**src/rtl/jcount_pkg.sv**
```systemverilog
// Shared types and helpers for the Johnson counter sequencer.
// Latency: not applicable (types, constants and a combinational decode function).
// Backpressure: not applicable.
//
// Contents: FSM state type, default sequence length, and the phase decode
// used to turn a Johnson pattern back into its position in the sequence.
package jcount_pkg;

    typedef enum logic [1:0] {
        IDLE = 2'd0,
        RUN  = 2'd1,
        DONE = 2'd2
    } jseq_state_t;

    // Default counter width and the matching sequence length (2N states).
    localparam int unsigned JC_N_DEFAULT = 4;
    localparam int unsigned JC_SEQ_LEN   = 2 * JC_N_DEFAULT;

    // Widest counter the phase decode supports; callers zero-extend into it.
    localparam int unsigned JC_MAXN = 32;

    // Phase index of a Johnson pattern of width n. Bit i of v is cnt[i],
    // cnt[0] being the bit that receives ~cnt[N-1] on each shift.
    // A legal pattern has at most one boundary between ones and zeros;
    // anything else decodes to 0.
    function automatic int unsigned johnson_phase(input logic [JC_MAXN-1:0] v,
                                                  input int unsigned       n);
        int unsigned ones;
        int unsigned trans;
        ones  = 0;
        trans = 0;
        for (int unsigned i = 0; i < JC_MAXN; i++) begin
            if (i < n && v[i]) begin
                ones++;
            end
        end
        for (int unsigned i = 1; i < JC_MAXN; i++) begin
            if (i < n && (v[i] != v[i-1])) begin
                trans++;
            end
        end
        if (trans > 1) begin
            return 0;
        end else if (v[0]) begin
            return ones;
        end else if (ones == 0) begin
            return 0;
        end else begin
            return 2 * n - ones;
        end
    endfunction

endpackage

```
**src/rtl/jcount_if.sv**
```systemverilog
// Command and status bundle between a command source and the Johnson sequencer.
// Latency: not applicable (wires only).
// Backpressure: cmd_valid/cmd_ready; a command transfers when both are high at posedge.
//
// Ports: cmd_valid/cmd_ready/cmd_steps/cmd_clear (command), pause (hold),
// cnt/phase (counter state), busy/done (status).
interface jcount_if #(
    parameter int N     = 4,
    parameter int STEPW = 8
) ();
    import jcount_pkg::*;

    logic                     cmd_valid;
    logic                     cmd_ready;
    logic [STEPW-1:0]         cmd_steps;
    logic                     cmd_clear;
    logic                     pause;
    logic [0:N-1]             cnt;
    logic [$clog2(2*N)-1:0]   phase;
    logic                     busy;
    logic                     done;

    // Command source / pattern consumer side.
    modport master (
        output cmd_valid, cmd_steps, cmd_clear, pause,
        input  cmd_ready, cnt, phase, busy, done
    );

    // Sequencer side.
    modport slave (
        input  cmd_valid, cmd_steps, cmd_clear, pause,
        output cmd_ready, cnt, phase, busy, done
    );

endinterface

```
**src/rtl/jcount_shift.sv**
```systemverilog
// Johnson shift register: cnt[0] <= ~cnt[N-1], cnt[i] <= cnt[i-1].
// Latency: one shift per clock with en high; clr takes effect at the next edge.
// Backpressure: none; en low simply holds the value.
//
// Ports: clk, rstN (sync, active-low), en (shift), clr (load zero, beats en),
// cnt (register value, cnt[0] is the MSB of the packed vector).
module jcount_shift #(
    parameter int N = 4
) (
    input  logic         clk,
    input  logic         rstN,
    input  logic         en,
    input  logic         clr,
    output logic [0:N-1] cnt
);

    logic [0:N-1] cnt_q;
    logic [0:N-1] cnt_d;

    always_comb begin
        cnt_d = cnt_q;
        if (clr) begin
            cnt_d = '0;
        end else if (en) begin
            cnt_d = {~cnt_q[N-1], cnt_q[0:N-2]};
        end
    end

    always_ff @(posedge clk) begin
        if (!rstN) begin
            cnt_q <= '0;
        end else begin
            cnt_q <= cnt_d;
        end
    end

    assign cnt = cnt_q;

endmodule

```
**src/rtl/jcount_sequencer.sv**
```systemverilog
// Runs a Johnson counter for a commanded number of steps, then pulses done.
// Latency: accept at edge k -> shifts at k+1..k+S (plus paused cycles), done in the cycle after the last shift.
// Backpressure: cmd_ready only in IDLE; commands offered during RUN/DONE are ignored, not queued.
//
// Ports: clk, rstN (sync, active-low), bus (jcount_if slave: command handshake,
// pause, cnt/phase outputs, busy/done status).
module jcount_sequencer #(
    parameter int N     = 4,
    parameter int STEPW = 8
) (
    input  logic     clk,
    input  logic     rstN,
    jcount_if.slave  bus
);
    import jcount_pkg::*;

    localparam int PW = $clog2(2 * N);

    jseq_state_t        state_q;
    jseq_state_t        state_d;
    logic [STEPW-1:0]   rem_q;
    logic [STEPW-1:0]   rem_d;
    logic               accept;
    logic               shift_en;
    logic               shift_clr;
    logic [0:N-1]       cnt_w;
    logic [JC_MAXN-1:0] cnt_ext;

    always_comb begin
        accept    = bus.cmd_valid && (state_q == IDLE);
        shift_en  = (state_q == RUN) && !bus.pause;
        shift_clr = accept && bus.cmd_clear;

        state_d = state_q;
        rem_d   = rem_q;
        case (state_q)
            IDLE: begin
                if (accept) begin
                    rem_d   = bus.cmd_steps;
                    // A zero-step run still produces its done pulse.
                    state_d = (bus.cmd_steps != '0) ? RUN : DONE;
                end
            end
            RUN: begin
                if (!bus.pause) begin
                    rem_d = rem_q - STEPW'(1);
                    if (rem_q == STEPW'(1)) begin
                        state_d = DONE;
                    end
                end
            end
            DONE: begin
                state_d = IDLE;
            end
            default: begin
                state_d = IDLE;
            end
        endcase
    end

    always_ff @(posedge clk) begin
        if (!rstN) begin
            state_q <= IDLE;
            rem_q   <= '0;
        end else begin
            state_q <= state_d;
            rem_q   <= rem_d;
        end
    end

    jcount_shift #(
        .N (N)
    ) u_shift (
        .clk  (clk),
        .rstN (rstN),
        .en   (shift_en),
        .clr  (shift_clr),
        .cnt  (cnt_w)
    );

    // Widen the counter so the package decode can serve any N up to JC_MAXN.
    always_comb begin
        cnt_ext = '0;
        for (int i = 0; i < N; i++) begin
            cnt_ext[i] = cnt_w[i];
        end
    end

    assign bus.cnt       = cnt_w;
    assign bus.phase     = PW'(johnson_phase(cnt_ext, N));
    assign bus.cmd_ready = (state_q == IDLE);
    assign bus.busy      = (state_q != IDLE);
    assign bus.done      = (state_q == DONE);

endmodule

```
**src/flat_wrapper.sv**
```systemverilog
// flat-port wrapper written by rule: the top's interface ports become plain ports
module jcount_sequencer_flat import jcount_pkg::*;
#(
    parameter int N     = 4,
    parameter int STEPW = 8
)
  (clk, rstN, bus_cmd_valid, bus_cmd_steps, bus_cmd_clear, bus_pause, bus_cmd_ready, bus_cnt, bus_phase, bus_busy, bus_done);
  jcount_if #(.N(N), .STEPW(STEPW)) bus_i ();
  input  logic clk;
  input  logic rstN;
  input wire logic [$bits(bus_i.cmd_valid)-1:0] bus_cmd_valid;
  input wire logic [$bits(bus_i.cmd_steps)-1:0] bus_cmd_steps;
  input wire logic [$bits(bus_i.cmd_clear)-1:0] bus_cmd_clear;
  input wire logic [$bits(bus_i.pause)-1:0] bus_pause;
  output wire logic [$bits(bus_i.cmd_ready)-1:0] bus_cmd_ready;
  output wire logic [$bits(bus_i.cnt)-1:0] bus_cnt;
  output wire logic [$bits(bus_i.phase)-1:0] bus_phase;
  output wire logic [$bits(bus_i.busy)-1:0] bus_busy;
  output wire logic [$bits(bus_i.done)-1:0] bus_done;
  assign bus_i.cmd_valid = bus_cmd_valid;
  assign bus_i.cmd_steps = bus_cmd_steps;
  assign bus_i.cmd_clear = bus_cmd_clear;
  assign bus_i.pause = bus_pause;
  assign bus_cmd_ready = bus_i.cmd_ready;
  assign bus_cnt = bus_i.cnt;
  assign bus_phase = bus_i.phase;
  assign bus_busy = bus_i.busy;
  assign bus_done = bus_i.done;
  jcount_sequencer #(.N(N), .STEPW(STEPW)) u_core (.clk(clk), .rstN(rstN), .bus(bus_i));
endmodule
```
**config.mk**
```make
export PLATFORM = asap7
export DESIGN_NAME = jcount_sequencer_flat
export DESIGN_NICKNAME = d
export VERILOG_FILES = /design/src/rtl/jcount_pkg.sv /design/src/rtl/jcount_if.sv /design/src/rtl/jcount_shift.sv /design/src/rtl/jcount_sequencer.sv /design/src/flat_wrapper.sv
export SDC_FILE = /design/constraint.sdc
export NUM_CORES = 1
export LEC_CHECK = 0
export BUFFER_PORTS_ARGS = -buffer_cell BUFx2_ASAP7_75t_R
export CORE_AREA = 1 1 6.2 6.4
export CORNER = TC
export CTS_CLUSTER_DIAMETER = 40
export DETAILED_ROUTE_END_ITERATION = 10
export DIE_AREA = 0 0 7.2 7.4
export PLACE_DENSITY_LB_ADDON = 0.12
export SYNTH_ARGS = -nofsm -noshare
export SYNTH_HDL_FRONTEND = slang
export SYNTH_SLANG_ARGS = --single-unit
```
**constraint.sdc**
```tcl
# times in ps, capacitances in fF
create_clock -name clk -period 240 [get_ports clk]
set_input_delay 0 -clock clk [delete_from_list [all_inputs] [get_ports clk]]
set_output_delay 0 -clock clk [all_outputs]
set_load 5 [all_outputs]
```
**asap7_excerpts/config.mk**
```make
# From asap7/config.mk (excerpt)
# A value set with ?= is a default, which the design's own settings replace.
export DONT_USE_CELLS          = *x1p*_ASAP7* *xp*_ASAP7*
export DONT_USE_CELLS          += SDF* ICG*
export IO_PLACER_H             ?= M4
export IO_PLACER_V             ?= M5
export MIN_ROUTING_LAYER       ?= M2
export MIN_CLK_ROUTING_LAYER   ?= M4
export MAX_ROUTING_LAYER       ?= M7
```
**asap7_excerpts/tech.lef**
```lef
# From asap7/lef/asap7_tech_1x_201209.lef (excerpt)
LAYER M2
  TYPE ROUTING ;
  DIRECTION HORIZONTAL ;
  WIDTH 0.018 ;
  PITCH 0.045 0.036 ;
END M2
LAYER M3
  TYPE ROUTING ;
  DIRECTION VERTICAL ;
  PITCH 0.036 ;
  WIDTH 0.018 ;
END M3
LAYER M4
  TYPE ROUTING ;
  DIRECTION HORIZONTAL ;
  PITCH 0.048 ;
  WIDTH 0.024 ;
END M4
LAYER M5
  TYPE ROUTING ;
  DIRECTION VERTICAL ;
  PITCH 0.048 ;
  WIDTH 0.024 ;
END M5
LAYER M6
  TYPE ROUTING ;
  DIRECTION HORIZONTAL ;
  PITCH 0.064 ;
  WIDTH 0.032 ;
END M6
LAYER M7
  TYPE ROUTING ;
  DIRECTION VERTICAL ;
  PITCH 0.064 ;
  WIDTH 0.032 ;
  TYPE ROUTING ;
  DIRECTION VERTICAL ;
END M7
# From asap7/lef/asap7sc7p5t_28_R_1x_220121a.lef (excerpt)
SITE asap7sc7p5t
  CLASS CORE ;
  SIZE 0.054 BY 0.270 ;
END asap7sc7p5t
```
**asap7_excerpts/setRC.tcl**
```tcl
# From asap7/setRC.tcl (excerpt)
# kohm/um and fF/um, for estimates until the routed wires are extracted.
set_layer_rc -layer M2 -resistance 4.62311E-02 -capacitance 1.84542E-01
set_layer_rc -layer M3 -resistance 3.63251E-02 -capacitance 1.53955E-01
set_layer_rc -layer M4 -resistance 2.03083E-02 -capacitance 1.89434E-01
set_layer_rc -layer M5 -resistance 1.93005E-02 -capacitance 1.71593E-01
set_layer_rc -layer M6 -resistance 1.18619E-02 -capacitance 1.76146E-01
set_layer_rc -layer M7 -resistance 1.25311E-02 -capacitance 1.47030E-01
set_wire_rc -signal -resistance 3.23151E-02 -capacitance 1.73323E-01
set_wire_rc -clock -resistance 5.13971E-02 -capacitance 1.44549E-01
```
**asap7_excerpts/cells.lib**
```liberty
/* Excerpt of the cell library that the flow read, with its values unchanged. Cells: for some kinds
   of gate, the type with the most instances after synthesis. Some cells of the worst setup path
   after layout are included. Some of that path's arcs have their delay table, in full. Units and
   nominal conditions, the same in each file, are given once. Everything else is left out. */
/* asap7/lib/NLDM/asap7sc7p5t_AO_RVT_TT_nldm_211120.lib.gz */
library (asap7sc7p5t_AO_RVT_TT_nldm_211120) {
  delay_model : table_lookup;
  capacitive_load_unit (1,ff);
  leakage_power_unit : "1pW";
  time_unit : "1ps";
  voltage_unit : "1V";
  nom_temperature : 25;
  nom_voltage : 0.7;
  operating_conditions (PVT_0P7V_25C) {
    process : 1;
    temperature : 25;
    voltage : 0.7;
  }
  cell (AO21x1_ASAP7_75t_R) {
    area : 0.08748;
    leakage_power () {
      value : 121.333;
    }
    pin (Y) {
      direction : output;
      function : "(A1 * A2) + (B)";
      max_capacitance : 46.08;
    }
    pin (A1) {
      direction : input;
      capacitance : 0.556025;
    }
    pin (A2) {
      direction : input;
      capacitance : 0.57002;
    }
    pin (B) {
      direction : input;
      capacitance : 0.570737;
    }
  }
}
/* asap7/lib/NLDM/asap7sc7p5t_INVBUF_RVT_TT_nldm_220122.lib.gz */
library (asap7sc7p5t_INVBUF_RVT_TT_nldm_211120) {
  cell (INVx1_ASAP7_75t_R) {
    area : 0.04374;
    leakage_power () {
      value : 51.1588;
    }
    pin (Y) {
      direction : output;
      function : "!A";
      max_capacitance : 46.08;
    }
    pin (A) {
      direction : input;
      capacitance : 0.619928;
    }
  }
}
/* asap7/lib/NLDM/asap7sc7p5t_OA_RVT_TT_nldm_211120.lib.gz */
library (asap7sc7p5t_OA_RVT_TT_nldm_211120) {
  lu_table_template (delay_template_7x7_x1) {
    variable_1 : input_net_transition;
    variable_2 : total_output_net_capacitance;
  }
  cell (OA21x2_ASAP7_75t_R) {
    area : 0.10206;
    leakage_power () {
      value : 177.822;
    }
    pin (Y) {
      direction : output;
      function : "(A1 * B) + (A2 * B)";
      max_capacitance : 92.16;
      timing () {
        related_pin : "A1";
        timing_sense : positive_unate;
        timing_type : combinational;
        cell_fall (delay_template_7x7_x1) {
          index_1 ("5, 10, 20, 40, 80, 160, 320");
          index_2 ("1.44, 2.88, 5.76, 11.52, 23.04, 46.08, 92.16");
          values ( \
            "23.8591, 27.3456, 33.0815, 43.1277, 62.1637, 99.7438, 174.61", \
            "25.1168, 28.5936, 34.3381, 44.4101, 63.4601, 101.034, 175.903", \
            "27.6404, 31.1131, 36.8611, 46.9376, 66.0017, 103.549, 178.44", \
            "32.2388, 35.7356, 41.5246, 51.5884, 70.4543, 108.009, 182.874", \
            "39.1001, 42.8197, 48.804, 59.0562, 78.017, 115.582, 190.418", \
            "49.133, 53.105, 59.41, 69.9982, 89.3092, 126.96, 201.885", \
            "63.2581, 67.6833, 74.4906, 85.5832, 104.962, 142.539, 217.486" \
          );
        }
      }
    }
    pin (A1) {
      direction : input;
      capacitance : 0.554684;
    }
    pin (A2) {
      direction : input;
      capacitance : 0.584891;
    }
    pin (B) {
      direction : input;
      capacitance : 0.572654;
    }
  }
}
/* asap7/lib/NLDM/asap7sc7p5t_SEQ_RVT_TT_nldm_220123.lib */
library (asap7sc7p5t_SEQ_RVT_TT_nldm_220123) {
  lu_table_template (delay_template_7x7) {
    variable_1 : input_net_transition;
    variable_2 : total_output_net_capacitance;
  }
  cell (DFFHQNx1_ASAP7_75t_R) {
    area : 0.2916;
    leakage_power () {
      value : 229.737;
    }
    pin (QN) {
      direction : output;
      function : "IQN";
      max_capacitance : 46.08;
      timing () {
        related_pin : "CLK";
        timing_sense : non_unate;
        timing_type : rising_edge;
        cell_fall (delay_template_7x7) {
          index_1 ("5, 10, 20, 40, 80, 160, 320");
          index_2 ("0.72, 1.44, 2.88, 5.76, 11.52, 23.04, 46.08");
          values ( \
            "45.3965, 50.6291, 58.9449, 71.3712, 92.0028, 130.155, 205.035", \
            "47.1353, 52.3665, 60.6831, 73.1098, 93.7363, 131.906, 206.78", \
            "50.4067, 55.6394, 63.9543, 76.3841, 97.0178, 135.181, 210.049", \
            "56.0443, 61.2689, 69.5821, 82.014, 102.663, 140.816, 215.688", \
            "63.7522, 69.0054, 77.3232, 89.7627, 110.403, 148.556, 223.446", \
            "74.2208, 79.4393, 87.7537, 100.194, 120.85, 159.017, 233.905", \
            "88.24, 93.4425, 101.744, 114.199, 134.848, 173.039, 247.907" \
          );
        }
      }
    }
    pin (CLK) {
      direction : input;
      capacitance : 0.474736;
    }
    pin (D) {
      direction : input;
      capacitance : 0.558822;
    }
    ff (IQN,IQNN) {
      clocked_on : "CLK";
      next_state : "!D";
    }
  }
}
/* asap7/lib/NLDM/asap7sc7p5t_SIMPLE_RVT_TT_nldm_211120.lib.gz */
library (asap7sc7p5t_SIMPLE_RVT_TT_nldm_211120) {
  lu_table_template (delay_template_7x7_x1) {
    variable_1 : input_net_transition;
    variable_2 : total_output_net_capacitance;
  }
  cell (AND2x2_ASAP7_75t_R) {
    area : 0.08748;
    leakage_power () {
      value : 149.786;
    }
    pin (Y) {
      direction : output;
      function : "(A * B)";
      max_capacitance : 92.16;
      timing () {
        related_pin : "A";
        timing_sense : positive_unate;
        timing_type : combinational;
        cell_fall (delay_template_7x7_x1) {
          index_1 ("5, 10, 20, 40, 80, 160, 320");
          index_2 ("1.44, 2.88, 5.76, 11.52, 23.04, 46.08, 92.16");
          values ( \
            "19.9919, 23.1239, 28.4419, 38.1415, 57.0317, 94.551, 169.473", \
            "21.725, 24.9537, 30.1952, 40.002, 58.8645, 96.4032, 171.287", \
            "25.4196, 28.5315, 33.8085, 43.554, 62.4467, 99.9708, 174.893", \
            "32.0602, 35.2617, 40.5906, 50.3558, 69.2527, 106.786, 181.715", \
            "42.0096, 45.4473, 51.0381, 60.9304, 79.8153, 117.313, 192.227", \
            "56.0245, 59.8294, 65.762, 75.786, 94.7709, 132.358, 207.182", \
            "75.3548, 79.7091, 86.2756, 96.7841, 115.751, 153.2, 228.1" \
          );
        }
      }
    }
    pin (A) {
      direction : input;
      capacitance : 0.483326;
    }
    pin (B) {
      direction : input;
      capacitance : 0.526322;
    }
  }
}
```
# The excerpt's cells in the synthesized netlist
[synth_cell_usage]
columns = ["cell_type", "count", "area_um2"]
rows = [
  ["INVx1", 15, 0.656],
  ["DFFHQNx1", 14, 4.082],
  ["OA21x2", 10, 1.021],
  ["AND2x2", 7, 0.612],
  ["AO21x1", 7, 0.612],
  ["types not in the excerpt (23)", 62, 6.809],
  ["all cells", 115, 13.793],
]

# Worst setup path after layout, arc by arc
# Loads are pin plus wire capacitance. Wire resistance can move a delay away from a plain table lookup.
[layout_launch]
path_type = "reg2reg"
launch_clock_arrival_ps = 42.1
[layout_arcs]
columns = ["cell_type", "pins", "edges", "input_wire_delay_ps", "input_transition_ps", "load_cap_fF", "arc_delay_ps", "t_out_ps"]
rows = [
  ["DFFHQNx1", "CLK -> QN", "rise -> fall", 0.0, 24.5, 5.18, 74.8, 116.9],
  ["AND2x2", "A -> Y", "fall -> fall", 0.3, 51.8, 1.77, 35.7, 152.9],
  ["OA21x2", "A1 -> Y", "fall -> fall", 0.1, 12.4, 9.60, 40.6, 193.6],
  ["OA211x2", "B -> Y", "fall -> fall", 2.4, 41.9, 0.52, 45.9, 241.8],
  ["AO32x1", "B2 -> Y", "fall -> fall", 0.0, 12.3, 0.65, 30.5, 272.3],
]
[layout_path_end]
arrival_ps = 272.4
t_required_ps = 281.1
slack_ps = 8.7

==> run metrics <==
Non-Filler Instances about 190; data arrival time of the worst path 272 ps; total of max-cap violations 0; RD Place Congestion between 0.5 and 0.6; CP bufs+invs 0; fin crit period 231.3 ps; total global-route track usage 7.115%; Finished Cell Area 17.19 µm²; Final Skew 3.564 ps; first-pass GRT wire length 478 µm; post-DP HPWL between 200 and 250 µm; GRT overflow 0; die height 7.400 µm; Worst Reg2Reg Path Length in Cells 4; DR vias/cell 6.274; I/O pin total 23; core area between 20 and 30 µm²; WL per Instance approximately 1.5 µm; sw frac roughly 36%; IO buf count 22; CP Capture Type flip-flop; drt pass-1 iters 3; critical path's slowest cell DFFHQNx1; die area 53.28 µm²; overall routed net length 277 µm; ant diodes 0; CTS clk-pin slew, worst paths 27 ps; CP Class reg2reg; Initial DRC Count 25; final core utilization around 65%; commonest non-fill, non-tap cell in the layout BUFx2; H-tree depth reported by CTS 1; Worst-Margin Slew about 67 ps; Clock Power Share 16.6%; commonest cells after routing, fill and taps aside BUFx2, INVx1, DFFHQNx1; delay-heaviest family, CP compound AO/OA/AOI/OAI gates; Mapped Area 13.79 µm²; share of cells above drive strength 1 around 46%; TritonCTS Sinks 14; nets@finish 163; CTS tree built; Detail Route Antenna Nets 0; Power Total 0.2131 mW; Power Density 12400 mW/mm²; largest net degree at the start of global routing 14; final period utilization 96.37%; CP Cell Sequence AND2x2, OA21x2, OA211x2, AO32x1; syn nets approximately 130; critical path depth 4; CP max FO 10; Std-Cell Rows 19; Root Buffer BUFx2; fillers between 150 and 200; Ys Warns 1; CTS Buf Count 3; Netlist cell types 28; Peak VDD IR 0.005089 V; post-placement cell count roughly 180; Die W 7.200 µm; clock latency on the worst-skew pair 43 ps; Comb pwr share between 40 and 50%; setup TNS 0 ps; Sequential Power Share 42.4%; Synth Flop Type DFFHQNx1; RSZ-0062 raised after global routing false; Worst Setup Start Kind flip-flop; crit-path max cell delay 75 ps; Post-synth ARST share 0%; area post-placement approximately 16 µm²; Relative slew margins 79.17%; drc violations 0; Final Hold Fails 0; Power Internal around 0.14 mW; via count 1167; status finished clean; Mapped Cells approximately 120; fmax 4.324 GHz; Min-Delay Path Depth 3; max-slew violations 0; worst hold path class in2reg; final setup vio count 0; Area Overhead vs Synth 24.63%; initial core utilization 52.41%; NetSw 0.07768 mW; post-synthesis sequential area ratio slightly below 30%; vias in the first global route 1143; clk buf depth 2; number of setup buffers added after CTS 0; FF+latch count, synth 14; Leakage Power approximately 15 nW; post-synthesis area per instance 0.1199 µm²; Critical Path RT 281 ps
-- cell usage after synthesis (all sizes together), types with 3 or more instances --
cell,number,share of area [%]
NAND2,8,5.5
AO21,7,4.4
OR3,4,2.5
BUF,5,4.5
NOR2,5,3.6
AO32,3,2.5
AND2,7,4.4
INV,17,5.6
OAI21,5,4.2
AOI21,3,2.5
AND4,4,3.0
OA211,7,5.9
DFFHQN,14,30
AND5,3,2.5
OA21,10,7.4
AND3,6,3.8
-- power by group through the flow --
stage	sequential, mW	combinational [mW]	clock, mW
after floorplan	0.0911	0.0724	0
after global placement	0.0930	0.0845	0
after detailed placement	0.0932	0.0853	0
after CTS	0.0903	0.0873	0.0357
after global routing	0.0910	0.0913	0.0376
final	0.0904	0.0874	0.0354
-- per-stage QoR --
step	setup WS (ps)	hold WS, ps
after floorplan	19.25	8.604
after global placement	16.23	31.64
after detailed placement	12.69	32.57
after CTS	9.656	5.576
after global routing	2.544	6.373
final	8.722	5.938
-- cells by family (layout without fill, tap and decap cells) --
kind of cell / Yosys count / after routing / share of synthesized area (%)
XOR/XNOR: 2 / 2 / 2.326
AO/OA/AOI/OAI: 37 / 37 / 29.81
buffers and inverters: 22 / 55 / 10.15
flip-flops: 14 / 14 / 29.60
AND/OR/NAND/NOR: 40 / 40 / 28.12
-- worst reg2reg max path: stages (launching register included) --
cell and delay (ps):
DFFHQNx1 75, AND2x2 36, OA21x2 41, OA211x2 48
AO32x1 31
-- flip-flops by register name, indices dropped and copies added, names as in the netlist --
register and cells:
u_core.rem_q 8, u_core.state_q 2, u_core.u_shift.cnt 4
-- area by class of cell --
cell class | count | area (µm²) | share of cell area, %
Multi-Input combinational cell | 79 | 8.311 | 48.35
Sequential cell | 14 | 4.082 | 23.75
Timing Repair Buffer | 35 | 2.697 | 15.69
Tap cell | 38 | 1.108 | 6.446
Inverter | 17 | 0.7727 | 4.495
Clock buffer | 3 | 0.2187 | 1.272
-- timing repair --
| action | in CTS | in global routing |
|---|---|---|
| hold buffers | 7 | 0 |
| endpoints found under the setup margin | 0 | 0 |
| endpoints found under the hold margin | 9 | 0 |
| resized for setup | 0 | 0 |
-- final timing paths --
check | start | endpoint | slack (ps)
worst max-delay path | u_core.state_q[0]$_SDFFE_PN0P_ | u_core.rem_q[5]$_SDFFE_PN0P_ | 9
worst min-delay path | bus_cmd_steps[5] | u_core.rem_q[5]$_SDFFE_PN0P_ | 6
worst max register to register | u_core.state_q[0]$_SDFFE_PN0P_ | u_core.rem_q[5]$_SDFFE_PN0P_ | 9
worst min register to register | u_core.rem_q[4]$_SDFFE_PN0P_ | u_core.rem_q[4]$_SDFFE_PN0P_ | 70
-- layer usage --
layer | track usage [%] | routed length [µm]
M7 | 0 | 0
M5 | 3.437 | 15
M4 | 2.155 | 24
M6 | 0 | 0
M3 | 13.94 | 128
M2 | 15.40 | 108
Power figures use the tool's default switching activity.
